==> config.mk <==
export PLATFORM = ihp-sg13g2
export DESIGN_NAME = branch_seq
export DESIGN_NICKNAME = d
export VERILOG_FILES = /design/src/rtl/lib_pkg.sv /design/src/rtl/cmp.sv /design/src/rtl/branch_seq.sv
export SDC_FILE = /design/constraint.sdc
export NUM_CORES = 1
export LEC_CHECK = 0
export BUFFER_PORTS_ARGS = -buffer_cell sg13g2_buf_2
export CAP_MARGIN = 40
export CORE_ASPECT_RATIO = 0.9
export CORE_MARGIN = 24
export CORE_UTILIZATION = 47
export CTS_CLUSTER_SIZE = 8
export DETAILED_ROUTE_END_ITERATION = 16
export PLACE_DENSITY_LB_ADDON = 0.15
export REMOVE_ABC_BUFFERS = 1
export SLEW_MARGIN = 20
export SYNTH_ARGS = -nofsm -noshare
export SYNTH_HDL_FRONTEND = slang
export SYNTH_SLANG_ARGS = --single-unit
==> constraint.sdc <==
create_clock -name clk -period 4.7 [get_ports clk]
set_input_delay 0.94 -clock clk [delete_from_list [all_inputs] [get_ports clk]]
set_output_delay 0.94 -clock clk [all_outputs]
set_load 0.02 [all_outputs]
==> src/rtl/lib_pkg.sv <==
// Shared branch types, FSM states and PC constants for branch_seq.
// Pure declarations: no latency. No backpressure.
// Holds one saturating-counter helper used by the statistics registers.
package lib_pkg;

    typedef enum logic [2:0] {
        BEQ  = 3'd0,
        BNE  = 3'd1,
        BLT  = 3'd4,
        BGE  = 3'd5,
        BLTU = 3'd6,
        BGEU = 3'd7
    } cmp_type_t;

    typedef enum logic [1:0] {
        IDLE     = 2'd0,
        EVAL     = 2'd1,
        REDIRECT = 2'd2
    } brseq_state_t;

    localparam int PC_STEP = 4;

    function automatic logic [15:0] sat_inc16(input logic [15:0] v);
        return (v == 16'hFFFF) ? v : v + 16'd1;
    endfunction

endpackage

==> src/rtl/cmp.sv <==
// Branch condition comparator: signed/unsigned compare of two operands.
// Latency: purely combinational. Backpressure: none.
// Encodings outside cmp_type_t resolve to not-taken.
module cmp
    import lib_pkg::*;
#(
    parameter int WIDTH = 32
) (
    input  cmp_type_t          cmp_type,
    input  logic [WIDTH-1:0]   rs1,
    input  logic [WIDTH-1:0]   rs2,
    output logic               taken
);

    always_comb begin
        taken = 1'b0;
        case (cmp_type)
            BEQ:     taken = (rs1 == rs2);
            BNE:     taken = (rs1 != rs2);
            BLT:     taken = ($signed(rs1) <  $signed(rs2));
            BGE:     taken = ($signed(rs1) >= $signed(rs2));
            BLTU:    taken = (rs1 <  rs2);
            BGEU:    taken = (rs1 >= rs2);
            default: taken = 1'b0;
        endcase
    end

endmodule

==> src/rtl/branch_seq.sv <==
// Branch resolution sequencer: captures a branch, evaluates it, issues a fetch redirect + flush.
// Latency: accept -> EVAL next cycle -> redirect/flush the cycle after; one branch per 2 cycles.
// Backpressure: in_ready only in IDLE; redirect held until redir_ready. BRSEQ_PREDICT_EN: redirect on mispredict only.
module branch_seq
    import lib_pkg::*;
#(
    parameter int WIDTH = 32
) (
    input  logic               clk,
    input  logic               rst_n,
    input  logic               in_valid,
    output logic               in_ready,
    input  cmp_type_t          in_cmp_type,
    input  logic [WIDTH-1:0]   in_rs1,
    input  logic [WIDTH-1:0]   in_rs2,
    input  logic [WIDTH-1:0]   in_pc,
    input  logic [WIDTH-1:0]   in_imm,
    input  logic               in_pred_taken,
    output logic               redir_valid,
    input  logic               redir_ready,
    output logic [WIDTH-1:0]   redir_pc,
    output logic               flush,
    output logic [15:0]        stat_br,
    output logic [15:0]        stat_redir
);

    brseq_state_t       state_q, state_d;
    cmp_type_t          cmp_type_q, cmp_type_d;
    logic [WIDTH-1:0]   rs1_q, rs1_d, rs2_q, rs2_d;
    logic [WIDTH-1:0]   pc_q, pc_d, imm_q, imm_d;
    logic [WIDTH-1:0]   redir_pc_q, redir_pc_d;
    logic               flush_q, flush_d;
    logic [15:0]        stat_br_q, stat_br_d, stat_redir_q, stat_redir_d;

    logic               taken;
    logic               redirect_req;
    logic [WIDTH-1:0]   target;
    logic [WIDTH-1:0]   redirect_pc;

    cmp #(.WIDTH(WIDTH)) cmp (
        .cmp_type (cmp_type_q),
        .rs1      (rs1_q),
        .rs2      (rs2_q),
        .taken    (taken)
    );

    assign target = pc_q + imm_q;

`ifdef BRSEQ_PREDICT_EN
    logic               pred_q, pred_d;
    logic [WIDTH-1:0]   fallthrough;

    assign fallthrough  = pc_q + WIDTH'(PC_STEP);
    assign redirect_req = (taken != pred_q);
    assign redirect_pc  = taken ? target : fallthrough;

    always_comb begin
        pred_d = pred_q;
        if (state_q == IDLE && in_valid) begin
            pred_d = in_pred_taken;
        end
    end

    always_ff @(posedge clk or negedge rst_n) begin
        if (!rst_n) begin
            pred_q <= 1'b0;
        end else begin
            pred_q <= pred_d;
        end
    end
`else
    logic pred_unused;

    assign pred_unused  = in_pred_taken;
    assign redirect_req = taken;
    assign redirect_pc  = target;
`endif

    always_comb begin
        state_d      = state_q;
        cmp_type_d   = cmp_type_q;
        rs1_d        = rs1_q;
        rs2_d        = rs2_q;
        pc_d         = pc_q;
        imm_d        = imm_q;
        redir_pc_d   = redir_pc_q;
        flush_d      = 1'b0;
        stat_br_d    = stat_br_q;
        stat_redir_d = stat_redir_q;
        case (state_q)
            IDLE: begin
                if (in_valid) begin
                    cmp_type_d = in_cmp_type;
                    rs1_d      = in_rs1;
                    rs2_d      = in_rs2;
                    pc_d       = in_pc;
                    imm_d      = in_imm;
                    state_d    = EVAL;
                end
            end
            EVAL: begin
                stat_br_d = sat_inc16(stat_br_q);
                if (redirect_req) begin
                    state_d      = REDIRECT;
                    redir_pc_d   = redirect_pc;
                    flush_d      = 1'b1;
                    stat_redir_d = sat_inc16(stat_redir_q);
                end else begin
                    state_d = IDLE;
                end
            end
            REDIRECT: begin
                // redir_pc returns to zero together with redir_valid
                if (redir_ready) begin
                    state_d    = IDLE;
                    redir_pc_d = '0;
                end
            end
            default: begin
                state_d    = IDLE;
                redir_pc_d = '0;
            end
        endcase
    end

    always_ff @(posedge clk or negedge rst_n) begin
        if (!rst_n) begin
            state_q      <= IDLE;
            cmp_type_q   <= BEQ;
            rs1_q        <= '0;
            rs2_q        <= '0;
            pc_q         <= '0;
            imm_q        <= '0;
            redir_pc_q   <= '0;
            flush_q      <= 1'b0;
            stat_br_q    <= '0;
            stat_redir_q <= '0;
        end else begin
            state_q      <= state_d;
            cmp_type_q   <= cmp_type_d;
            rs1_q        <= rs1_d;
            rs2_q        <= rs2_d;
            pc_q         <= pc_d;
            imm_q        <= imm_d;
            redir_pc_q   <= redir_pc_d;
            flush_q      <= flush_d;
            stat_br_q    <= stat_br_d;
            stat_redir_q <= stat_redir_d;
        end
    end

    assign in_ready    = (state_q == IDLE);
    assign redir_valid = (state_q == REDIRECT);
    assign redir_pc    = redir_pc_q;
    assign flush       = flush_q;
    assign stat_br     = stat_br_q;
    assign stat_redir  = stat_redir_q;

endmodule

Word level (Yosys, flattened, before mapping)

Cells that the tools add are included.

Bits of input ports: 136
Output and inout port bits: 67
Word-level logic and storage cells: 51
Flip-flop bits (word level): 198

Equality and inequality tests: 14
Reduce and logical (&&, ||, !) cells: 7
Muxes and demuxes: 10
Order comparisons: 4
Bitwise gates (word level): 3
Add/subtract/negate cells: 3

Operators with widths:

| cell                  | count |
|---|---|
| $pmux 32 s3           | 1 |
| $ge 32x32->1          | 2 |
| $lt 32x32->1          | 2 |
| $mux 32               | 2 |
| $add 16x1->16 const B | 2 |
| $add 32x32->32        | 1 |
| $eq 16x16->1 const B  | 2 |
| $eq 32x32->1          | 1 |
| $ne 32x32->1          | 1 |
| $eq 3x3->1 const B    | 4 |
| $mux 2                | 3 |
| $pmux 1 s6            | 1 |
| $pmux 2 s3            | 1 |
| $reduce_and 2->1      | 3 |
| $reduce_and 3->1      | 2 |
| $ne 2x1->1 const B    | 2 |
| $eq 3x1->1 const B    | 1 |
| $logic_not 3->1       | 1 |
| $not 1->1             | 3 |
| $eq 2x1->1 const B    | 1 |
| $eq 2x2->1 const B    | 1 |
| $logic_not 2->1       | 1 |
| $mux 1                | 2 |
| $ne 2x2->1 const B    | 1 |

Depth between registers and ports, before layout

Gate-level depths: netlist of the first run.

Depth in word-level cells: 4
Mapped depth: 15
Gate-level depth less buffers: 12

By module

Synthesis of the first run repeated with hierarchy kept, for this count alone.

Cell total of the unflattened synthesis: 1,039
Area total of the unflattened synthesis: 19,281.3 µm²

Modules (own cells, without submodules):

| module     | sequential area each (µm²) | area an instance (µm²) | times used | cells each |
|---|---|---|---|---|
| branch_seq | 9,699.8                    | 17,196.6               | 1          | 826 |
| cmp        | 0.0                        | 2,084.7                | 1          | 213 |

Worst setup path after synthesis of the first run

Ideal clock, no wire load.

Kind: flip-flop to flip-flop
Start point: register rs2_q[18]
End point: register redir_pc_q[10], in the netlist redir_pc[10]
Data required time: 4.582 ns
Cell stages (with the launch flop): 14
Period minus slack after synthesis: 1.939 ns
Arrival time: 1.821 ns
Buffers on the path: 2
Setup slack: 2.761 ns
Setup time: 0.118 ns
Cells stage by stage: dfrbpq_1 buf_8 xnor2_1 nand4_1 nor4_2 and4_1 nand4_1 xnor2_1 nor3_1 or3_2 nor3_2 a21oi_2 buf_8 mux2_1

Cells in the longest elaborated chain, start to end: 4
Elaborated cells between the ends (all ways): 9
Those cells by class: order compare: 4; eq/ne: 3; mux: 1; reduce/logical: 1

Ends and longest elaborated chain:

| element                                    | line              | text |
|---|---|---|
| start, declared                            | branch_seq.sv:29  | `logic [WIDTH-1:0] rs1_q, rs1_d, rs2_q, rs2_d;` |
| start signal, assigned                     | branch_seq.sv:142 | `rs2_q <= rs2_d;` |
| $ge 32x32->1, or another cell as far along | cmp.sv:23         | `BGEU: taken = (rs1 >= rs2);` |
| $pmux 1 s6 *                               | cmp.sv:17         | `case (cmp_type)` |
| $ne 2x1->1 (no source line) *              | --                |  |
| $reduce_and 3->1 (no source line) *        | --                |  |
| end signal, assigned                       | branch_seq.sv:145 | `redir_pc_q <= redir_pc_d;` |
| end, declared                              | branch_seq.sv:31  | `logic [WIDTH-1:0] redir_pc_q, redir_pc_d;` |

Every way passes the cells marked *; elsewhere a longest branch is shown, timed or not.
A chain may end at the register's enable or synchronous reset.

Worst setup path in the final report of the first run

Start point: register rs2_q[18]
End point: register redir_pc_q[3], in the netlist redir_pc[3]

Same word-level chain as after synthesis.

==> results of run 1 <==
[report_power, final]
group / total [mW] / switching [mW] / internal [mW]
logic: 2.39 / 1.16 / 1.23
clock network: 1.53 / 0.515 / 1.01
registers: 3.61 / 0.434 / 3.17
[logic make-up (layout without fill, tap and decap cells)]
group,Yosys count,after routing,share of synthesized area
xor+xnor,101,101,0.07689
simple gates,326,326,0.1568
mux,142,142,0.1352
flops,198,198,0.5087
compound gates,140,140,0.07497
buf+inv,112,375,0.04739
[cell type report]
cell class	instances	area (um^2)	area share
Sequential cell	198	9700	0.4353
Clock inverter	6	32.66	0.001466
Multi-Input combinational cell	709	8464	0.3798
Inverter	57	310.3	0.01392
Clock buffer	49	1504	0.06750
Timing Repair Buffer	263	2273	0.1020
[per-layer routing]
metal	wire length (um)	up-vias	part of all wire	track usage
Metal5	34	-	0.00094	0
Metal4	467	2	0.013	0
Metal3	16670	75	0.46	0.1267
Metal2	19170	3356	0.53	0.1841
Metal1	-	4161	-	-
[through the flow]
stage	area, um^2	util	setup WS (ps)
3_3_place_gp	20750	0.5280	1778
2_1_floorplan	18470	-	1221
6_report	22280	0.5671	1877
3_5_place_dp	20750	0.5280	1762
5_1_grt	22280	0.5671	1551
4_1_cts	22280	0.5671	1744
[critical path, stage by stage, from the launching register on]
cell and delay (ps):
dfrbpq_1 230, xnor2_1 110, nand4_1 200, nor4_2 250, and4_1 230, nand4_1 120
xnor2_1 100, nor3_1 50, or3_2 190, nor3_2 240, a21oi_2 190, buf_1 190
buf_1 200, buf_1 210, mux2_1 170
[flip-flops by register name (all words and copies together) (netlist names)]
register	cells
pc_q	32
redir_pc	32
flush	1
state_q	2
imm_q	32
rs1_q	32
rs2_q	32
stat_redir	16
stat_br	16
cmp_type_q	3
[worst max-delay path by stage]
stage	start	slack, ps	cells past startpoint	to
floorplan	in_valid	1220	2	pc_q[4]$_DFFE_PN0P_
global placement	rs2_q[18]$_DFFE_PN0P_	1780	14	redir_pc[7]$_DFFE_PN0P_
detailed placement	rs2_q[18]$_DFFE_PN0P_	1760	14	redir_pc[8]$_DFFE_PN0P_
CTS	rs2_q[18]$_DFFE_PN0P_	1740	14	redir_pc[5]$_DFFE_PN0P_
global route	rs2_q[18]$_DFFE_PN0P_	1550	14	redir_pc[6]$_DFFE_PN0P_
finish	rs2_q[18]$_DFFE_PN0P_	1880	14	redir_pc[3]$_DFFE_PN0P_
[placed cells by master (no fill, tap or decap), drive strengths merged]
cell type  count
nor2b         32
and3           9
nor3          22
a21o          19
o21ai         59
and2          13
nand2         63
nor4          12
inv           63
nand3         29
xnor2         67
or2            7
a21oi         40
buf          312
a22oi         10
xor2          34
or4            2
nand4         20
nand2b        35
a221oi        12
mux2         142
nand3b         4
nor2          65
or3            2
and4          11
dfrbpq       198
[synth_stat cells (9+ instances only)]
cell	n	area, um^2
dfrbpq_1	198	9700
mux2_1	141	2558
xnor2_1	67	972.5
nor2_1	64	464.5
nand2_1	63	457.2
o21ai_1	59	535.2
inv_1	57	310.3
a21oi_1	39	353.8
nand2b_1	35	317.5
xor2_1	34	493.5
buf_1	32	232.2
nor2b_1	32	290.3
nand3_1	29	263.1
nand4_1	20	217.7
a21o_1	18	228.6
nor3_1	15	136.1
and2_1	13	117.9
a221oi_1	12	174.2
a22oi_1	10	108.5
buf_2	10	90.72
nor4_1	10	108.9
and3_1	9	114.3
and4_1	9	130.6
buf_8	9	212.3
==> flow_summary.ini, run 1 <==
[critical_path]
r2r_setup_slack_ps = 1880
path_class = reg2reg
cp.arrival_ps = 3070
worstPathRequired_ps = 4950
cp-end-kind = flip-flop
r2r-end = redir_pc[3]$_DFFE_PN0P_
cp-start-kind = flip-flop
path_max_fanout = 8
worst-r2r-cell-count = 14
r2r_start = rs2_q[18]$_DFFE_PN0P_

[grt]
grt_pass1_wl_mm = 55.59
grt_use_total = 0.07626
grt_overflow_total = 0
grt_pass1_vias = 8127
antenna_found_initial = 0
grt_start_max_net_pins = 17

[sta]
fmax_mhz = 354.2
tightest_slew_ps = 289.3
rsz0062_at_grt = no
maxSlewHeadroom = 0.8846
finalCritPeriodShare = 0.6006
maxSlewViolCount = 0
drv_fanout = 1
fin_crit_ps = 2823
fin_hold_ws_ps = 287.3
setup_viol = 0
hold_viol_final = 0
final.setup.tns_ps = 0
skew_ps = 5.922

[finish]
final_cells = 1282
nFillCells = 2076
insertedDiodeCount = 0
nNetsFinal = 1414
drive_above_1_share = 0.2075
area_growth_pct = 16.87

[clock_network]
ctsResizeCount = 0
clk_pin_slew_ps = 30
htree_levels = 5
cts.sinks = 198
cts_root_buffer = buf_8
cts_hold_buf = 0
clock_latency_ps = 370
clk_path_buf_depth = 3
numCtsBuffers = 49
cts_tree = done
cts_setup_buffers = 0

[place]
routabilityCongestion = 0.5581
dp_cells = 1227
place.detailed.hpwl_mm = 29.27
io_buffers = 201

[detailed_routing]
wl_mm = 36.34
route.vias.total = 7594
drtIter0Drc = 342
wl_per_cell_um = 28.35
drc = 0
drtPass1Iterations = 4
antenna_left = 0
vias_per_cell = 5.924

[synth]
ys_ff_latch = 198
synthCells = 1019
avgSynthCellArea_um2 = 18.71
synth_flop_cell = dfrbpq_1
synth.yosys.seq_area_share = 0.5087
synth_warnings = 1
ys_types = 37
syn-cell-area_um2 = 19070

[floorplanning]
ios = 203
taps = 0
dieWidth_um = 260.3
fp.dieArea_um2 = 62240
rows = 49
initial_core_util = 0.4852
die_h_um = 239.1
coreArea_um2 = 39300

[pwr]
max-vdd-ir-drop_mv = 4.288
power_density_nw_per_um2 = 337.8
leakage_nw = 1213
fin_total_pwr_mw = 7.528

[outcome]
status = complete, but fails checks
violations = max-fanout violations

[hold_path]
min-delay-start = stat_br[9]$_DFFE_PN0P_
hold_path_end = stat_br[9]$_DFFE_PN0P_
hold-path-cell-count = 1
hold_path.class = reg2reg

[run]
cap_violations = 0
(Power assumes the default switching activity.)
==> run 2: changes to the inputs <==
==> constraint.sdc (replaced) <==
create_clock -name clk -period 2.75 [get_ports clk]
set_input_delay 0.55 -clock clk [delete_from_list [all_inputs] [get_ports clk]]
set_output_delay 0.55 -clock clk [all_outputs]
set_load 0.02 [all_outputs]
==> run 2 against run 1 <==
The run still ends with max-fanout violations unresolved. Final cell count increased by 1.0%. Wire length increased by 0.95%. Die area unchanged. Largest cell class unchanged.
==> flow_summary.ini, run 2 (synthesized netlist as in run 1, its figures left out) <==
[finish]
nNetsFinal = 1427
final_cell_mix = 204 x buf_2, 198 x dfrbpq_1, 141 x mux2_1, 69 x buf_1, 67 x xnor2_1
area_growth_pct = 17.60
final_common_cell = buf_2
drive_above_1_share = 0.2100
insertedDiodeCount = 0
final_cells = 1295

[detailed_routing]
wl_per_cell_um = 28.33
route.vias.total = 7772
drtPass1Iterations = 4
drc = 0
wl_mm = 36.69
vias_per_cell = 6.002
antenna_left = 0
drtIter0Drc = 309

[clock_network]
cts_hold_buf = 0
numCtsBuffers = 49
cts_tree = done
htree_levels = 5
cts.sinks = 198
clock_latency_ps = 370
ctsResizeCount = 0
clk_pin_slew_ps = 30
cts_root_buffer = buf_8
cts_setup_buffers = 0
clk_path_buf_depth = 3

[critical_path]
path_class = reg2reg
cp-start-kind = flip-flop
cp.arrival_ps = 2730
path_max_fanout = 8
cp-end-kind = flip-flop
worstPathRequired_ps = 2980

[floorplanning]
fp.dieArea_um2 = 62240
initial_core_util = 0.4852
rows = 49
dieWidth_um = 260.3
taps = 0
ios = 203
coreArea_um2 = 39300
die_h_um = 239.1

[grt]
grt_pass1_wl_mm = 55.75
antenna_found_initial = 0
grt_pass1_vias = 8231
grt_overflow_total = 0
grt_start_max_net_pins = 17
grt_use_total = 0.07668

[place]
routabilityCongestion = 0.5525
dp_cells = 1238
io_buffers = 201
place.detailed.hpwl_mm = 29.51

[sta]
tightest_slew_ps = 279.6
maxSlewViolCount = 0
fin_crit_ps = 2495
drv_fanout = 1
finalCritPeriodShare = 0.9073
rsz0062_at_grt = no
fin_hold_ws_ps = 283.8
skew_ps = 4.843
hold_viol_final = 0
setup_viol = 0
fmax_mhz = 400.8
maxSlewHeadroom = 0.8885

[outcome]
violations = max-fanout violations
status = complete, but fails checks

[pwr]
power_density_nw_per_um2 = 577.4
fin_total_pwr_mw = 12.95
leakage_nw = 1200
max-vdd-ir-drop_mv = 8.906

[run]
cap_violations = 0

[hold_path]
hold_path.class = reg2reg
## run 2: cell type report
class,instances,area [um^2]
fillers,2105,16870
flip-flops and latches,198,9700
multi-input cells,709,8464
repair buffers,276,2413
clock buffers,49,1504
inverters,57,310.3
clock inverters,6,32.66
## run 2: report_power, final
part / internal, mW / total, mW / switching [mW]
Combinational: 2.16 / 4.18 / 2.02
Clock: 1.73 / 2.60 / 0.870
Sequential: 5.42 / 6.17 / 0.745
Total: 9.31 / 12.9 / 3.64
## run 2: final timing paths
kind	startpoint	slack, ps	depth (start not counted)	endpoint
worst max-delay path	rs2_q[18]$_DFFE_PN0P_	250	12	stat_redir[4]$_DFFE_PN0P_
worst min-delay path	stat_redir[7]$_DFFE_PN0P_	280	1	stat_redir[7]$_DFFE_PN0P_
worst max register to register	rs2_q[18]$_DFFE_PN0P_	250	12	stat_redir[4]$_DFFE_PN0P_
worst min register to register	stat_redir[7]$_DFFE_PN0P_	280	1	stat_redir[7]$_DFFE_PN0P_
max in group asynchronous	rst_n	1640	5	pc_q[11]$_DFFE_PN0P_
min in group asynchronous	rst_n	530	2	imm_q[26]$_DFFE_PN0P_
## run 2: metal layers
| metal | wire length, um | share of wire | global-route usage |
|---|---|---|---|
| Metal5 | 1 | 0.000027 | 0 |
| Metal3 | 17160 | 0.47 | 0.1323 |
| Metal2 | 19190 | 0.52 | 0.1788 |
| Metal4 | 343 | 0.0093 | 0 |
## run 2: stage by stage
| step | setup TNS (ps) | area, um^2 | setup WS (ps) | utilization |
|---|---|---|---|---|
| 4_1_cts | 0 | 22390 | 131.4 | 0.5699 |
| 3_5_place_dp | 0 | 20860 | 146.6 | 0.5308 |
| 6_report | 0 | 22420 | 254.9 | 0.5706 |
| 3_3_place_gp | 0 | 20860 | 181.8 | 0.5308 |
| 5_1_grt | 0 | 22420 | 67.21 | 0.5706 |
| 2_1_floorplan | -36540 | 18470 | -339.4 | - |
## run 2: critical path, cell delays in order, from the launching register on
cell and delay (ps):
dfrbpq_1 240, xnor2_1 120, nand4_1 230, nor4_2 250, and4_1 240, nand4_1 120, and4_1 120, a221oi_1 210
or3_1 180, nand4_1 220, buf_2 200, nor3_2 90, xor2_1 150
==> run 3: changes to the inputs <==
==> constraint.sdc (replaced) <==
create_clock -name clk -period 2.5 [get_ports clk]
set_input_delay 0.5 -clock clk [delete_from_list [all_inputs] [get_ports clk]]
set_output_delay 0.5 -clock clk [all_outputs]
set_load 0.02 [all_outputs]
==> run 3 against run 2 <==
The flow still finishes with violations (max-fanout violations). Sequential power grew 9.7%. Count of clock-buffer cells in the layout unchanged. Clock skew is 1.0 ps higher. Critical path depth grew 4. Critical endpoint is now redir_pc[31]$_DFFE_PN0P_. Largest power group unchanged.
==> flow_summary.ini, run 3 (synthesized netlist as in run 1, its figures left out) <==
[detailed_routing]
wl_mm = 37.05
metal3_wirelength_mm = 17.18
wl_metal4_um = 289
drtIter0Drc = 353
route.vias.total = 7656
drc = 0
vias_per_cell = 5.880
drtPass1Iterations = 4
antenna_left = 0
wl_per_cell_um = 28.46
metal2Wirelength_mm = 19.59

[run]
cap_violations = 0

[finish]
insertedDiodeCount = 0
final_cells = 1302
drive_above_1_share = 0.2151
nNetsFinal = 1434
multi_input_area_um2 = 8468
area_growth_pct = 18.02
final_cell_mix = 207 x buf_2, 198 x dfrbpq_1, 141 x mux2_1, 69 x buf_1, 67 x xnor2_1
nFillCells = 2083
ff_latch_area_um2 = 9700
final_common_cell = buf_2
post-route-cell-area_um2 = 22500

[sta]
maxSlewHeadroom = 0.8825
tightest_slew_ps = 294.7
fmax_mhz = 433.2
maxSlewViolCount = 0
setup_viol = 0
drv_fanout = 1
fin_hold_ws_ps = 284.6
final.setup.tns_ps = 0
finalCritPeriodShare = 0.9234
skew_ps = 5.862
fin_crit_ps = 2309
hold_viol_final = 0

[clock_network]
cts_tree = done
clk_path_buf_depth = 3
numCtsBuffers = 49
cts.sinks = 198
cts_root_buffer = buf_8
cts_hold_buf = 0
clock_latency_ps = 370
clk_pin_slew_ps = 30
htree_levels = 5

[critical_path]
path_class = reg2reg
r2r-end = redir_pc[31]$_DFFE_PN0P_
path_max_fanout = 8
r2r_setup_slack_ps = 190
worst-r2r-cell-count = 16
r2r_start = rs1_q[18]$_DFFE_PN0P_
worstPathRequired_ps = 2750
cp-start-kind = flip-flop
critPathLaunch = rs1_q[18]$_DFFE_PN0P_
cp-end-kind = flip-flop
cp.arrival_ps = 2560
crit_path_end = redir_pc[31]$_DFFE_PN0P_

[grt]
grt_start_max_net_pins = 17
grt_use_metal3 = 0.1314
antenna_found_initial = 0
grt_util_metal2 = 0.1848
grt_use_total = 0.07775
busiest_layer = Metal2
grt_overflow_total = 0
grt_pass1_vias = 8188
grt_use_metal4 = 0
grt_pass1_wl_mm = 56.23

[floorplanning]
die_h_um = 239.1
rows = 49
dieWidth_um = 260.3
ios = 203
coreArea_um2 = 39300
fp.dieArea_um2 = 62240
taps = 0
initial_core_util = 0.4852

[pwr]
power_density_nw_per_um2 = 635.5
max-vdd-ir-drop_mv = 8.084
fin_total_pwr_mw = 14.30
leakage_nw = 1197

[outcome]
status = complete, but fails checks
violations = max-fanout violations

[place]
dpl-instance-area_um2 = 20930
place.detailed.hpwl_mm = 29.77
routabilityCongestion = 0.5566
dp_cells = 1245
io_buffers = 201

[hold_path]
hold_path.class = reg2reg
==> run 3: cell count changes in the layout (fill, tap and decap cells not counted), sizes merged <==
cell  before  now
buf      325  332
==> run 3: repair_timing <==
item	CTS	global route
setup buffers	0	2
resized for setup	0	1
setup endpoints to repair	0	32
==> run 3: where the power goes <==
group          internal (mW)  total, mW  switching, mW
Combinational           2.41       4.67           2.26
Clock                   1.91       2.86          0.952
Sequential              5.96       6.77          0.809
==> run 3: critical path, stage by stage (launching register included) <==
cell and delay (ps):
dfrbpq_1 200, xnor2_1 100, nand4_1 120, buf_2 120
nor4_2 210, and4_1 240, nand4_1 150, xnor2_1 110
nor3_1 50, or3_2 190, nor3_2 110, buf_8 100
a21oi_2 60, buf_2 130, buf_2 140, nand2b_1 100
nand4_1 40
==> run 3: area by class of cell <==
type	instances	share of cell area
multi-input combinational	709	0.3763
timing repair buffer	283	0.1106
sequential	198	0.4310
inverter	57	0.01379
clock buffer	49	0.06684
clock inverter	6	0.001451
==> run 3: metrics by stage <==
step,worst slack (ps),utilization
2_1_floorplan,-539.4,-
3_3_place_gp,170.8,0.5326
3_5_place_dp,116.8,0.5326
4_1_cts,99.01,0.5718
5_1_grt,-26.21,0.5727
6_report,191.5,0.5727
==> run 3: worst min-delay path by stage <==
| stage | startpoint | endpoint | slack [ps] | depth (start not counted) |
|---|---|---|---|---|
| after detailed placement | stat_redir[7]$_DFFE_PN0P_ | stat_redir[7]$_DFFE_PN0P_ | 280 | 1 |
| after global placement | stat_redir[7]$_DFFE_PN0P_ | stat_redir[7]$_DFFE_PN0P_ | 280 | 1 |
| after global routing | in_rs1[12] | rs1_q[12]$_DFFE_PN0P_ | 280 | 2 |
| final | stat_redir[4]$_DFFE_PN0P_ | stat_redir[4]$_DFFE_PN0P_ | 280 | 1 |
| after CTS | in_pc[0] | pc_q[0]$_DFFE_PN0P_ | 280 | 2 |
| after floorplan | rs2_q[6]$_DFFE_PN0P_ | rs2_q[6]$_DFFE_PN0P_ | 300 | 1 |
==> run 3: per-layer routing <==
| metal | part of all wire | up-vias |
|---|---|---|
| Metal1 | - | 4204 |
| Metal2 | 0.53 | 3396 |
| Metal3 | 0.46 | 56 |
| Metal4 | 0.0078 | 0 |
| Metal5 | 0 | - |
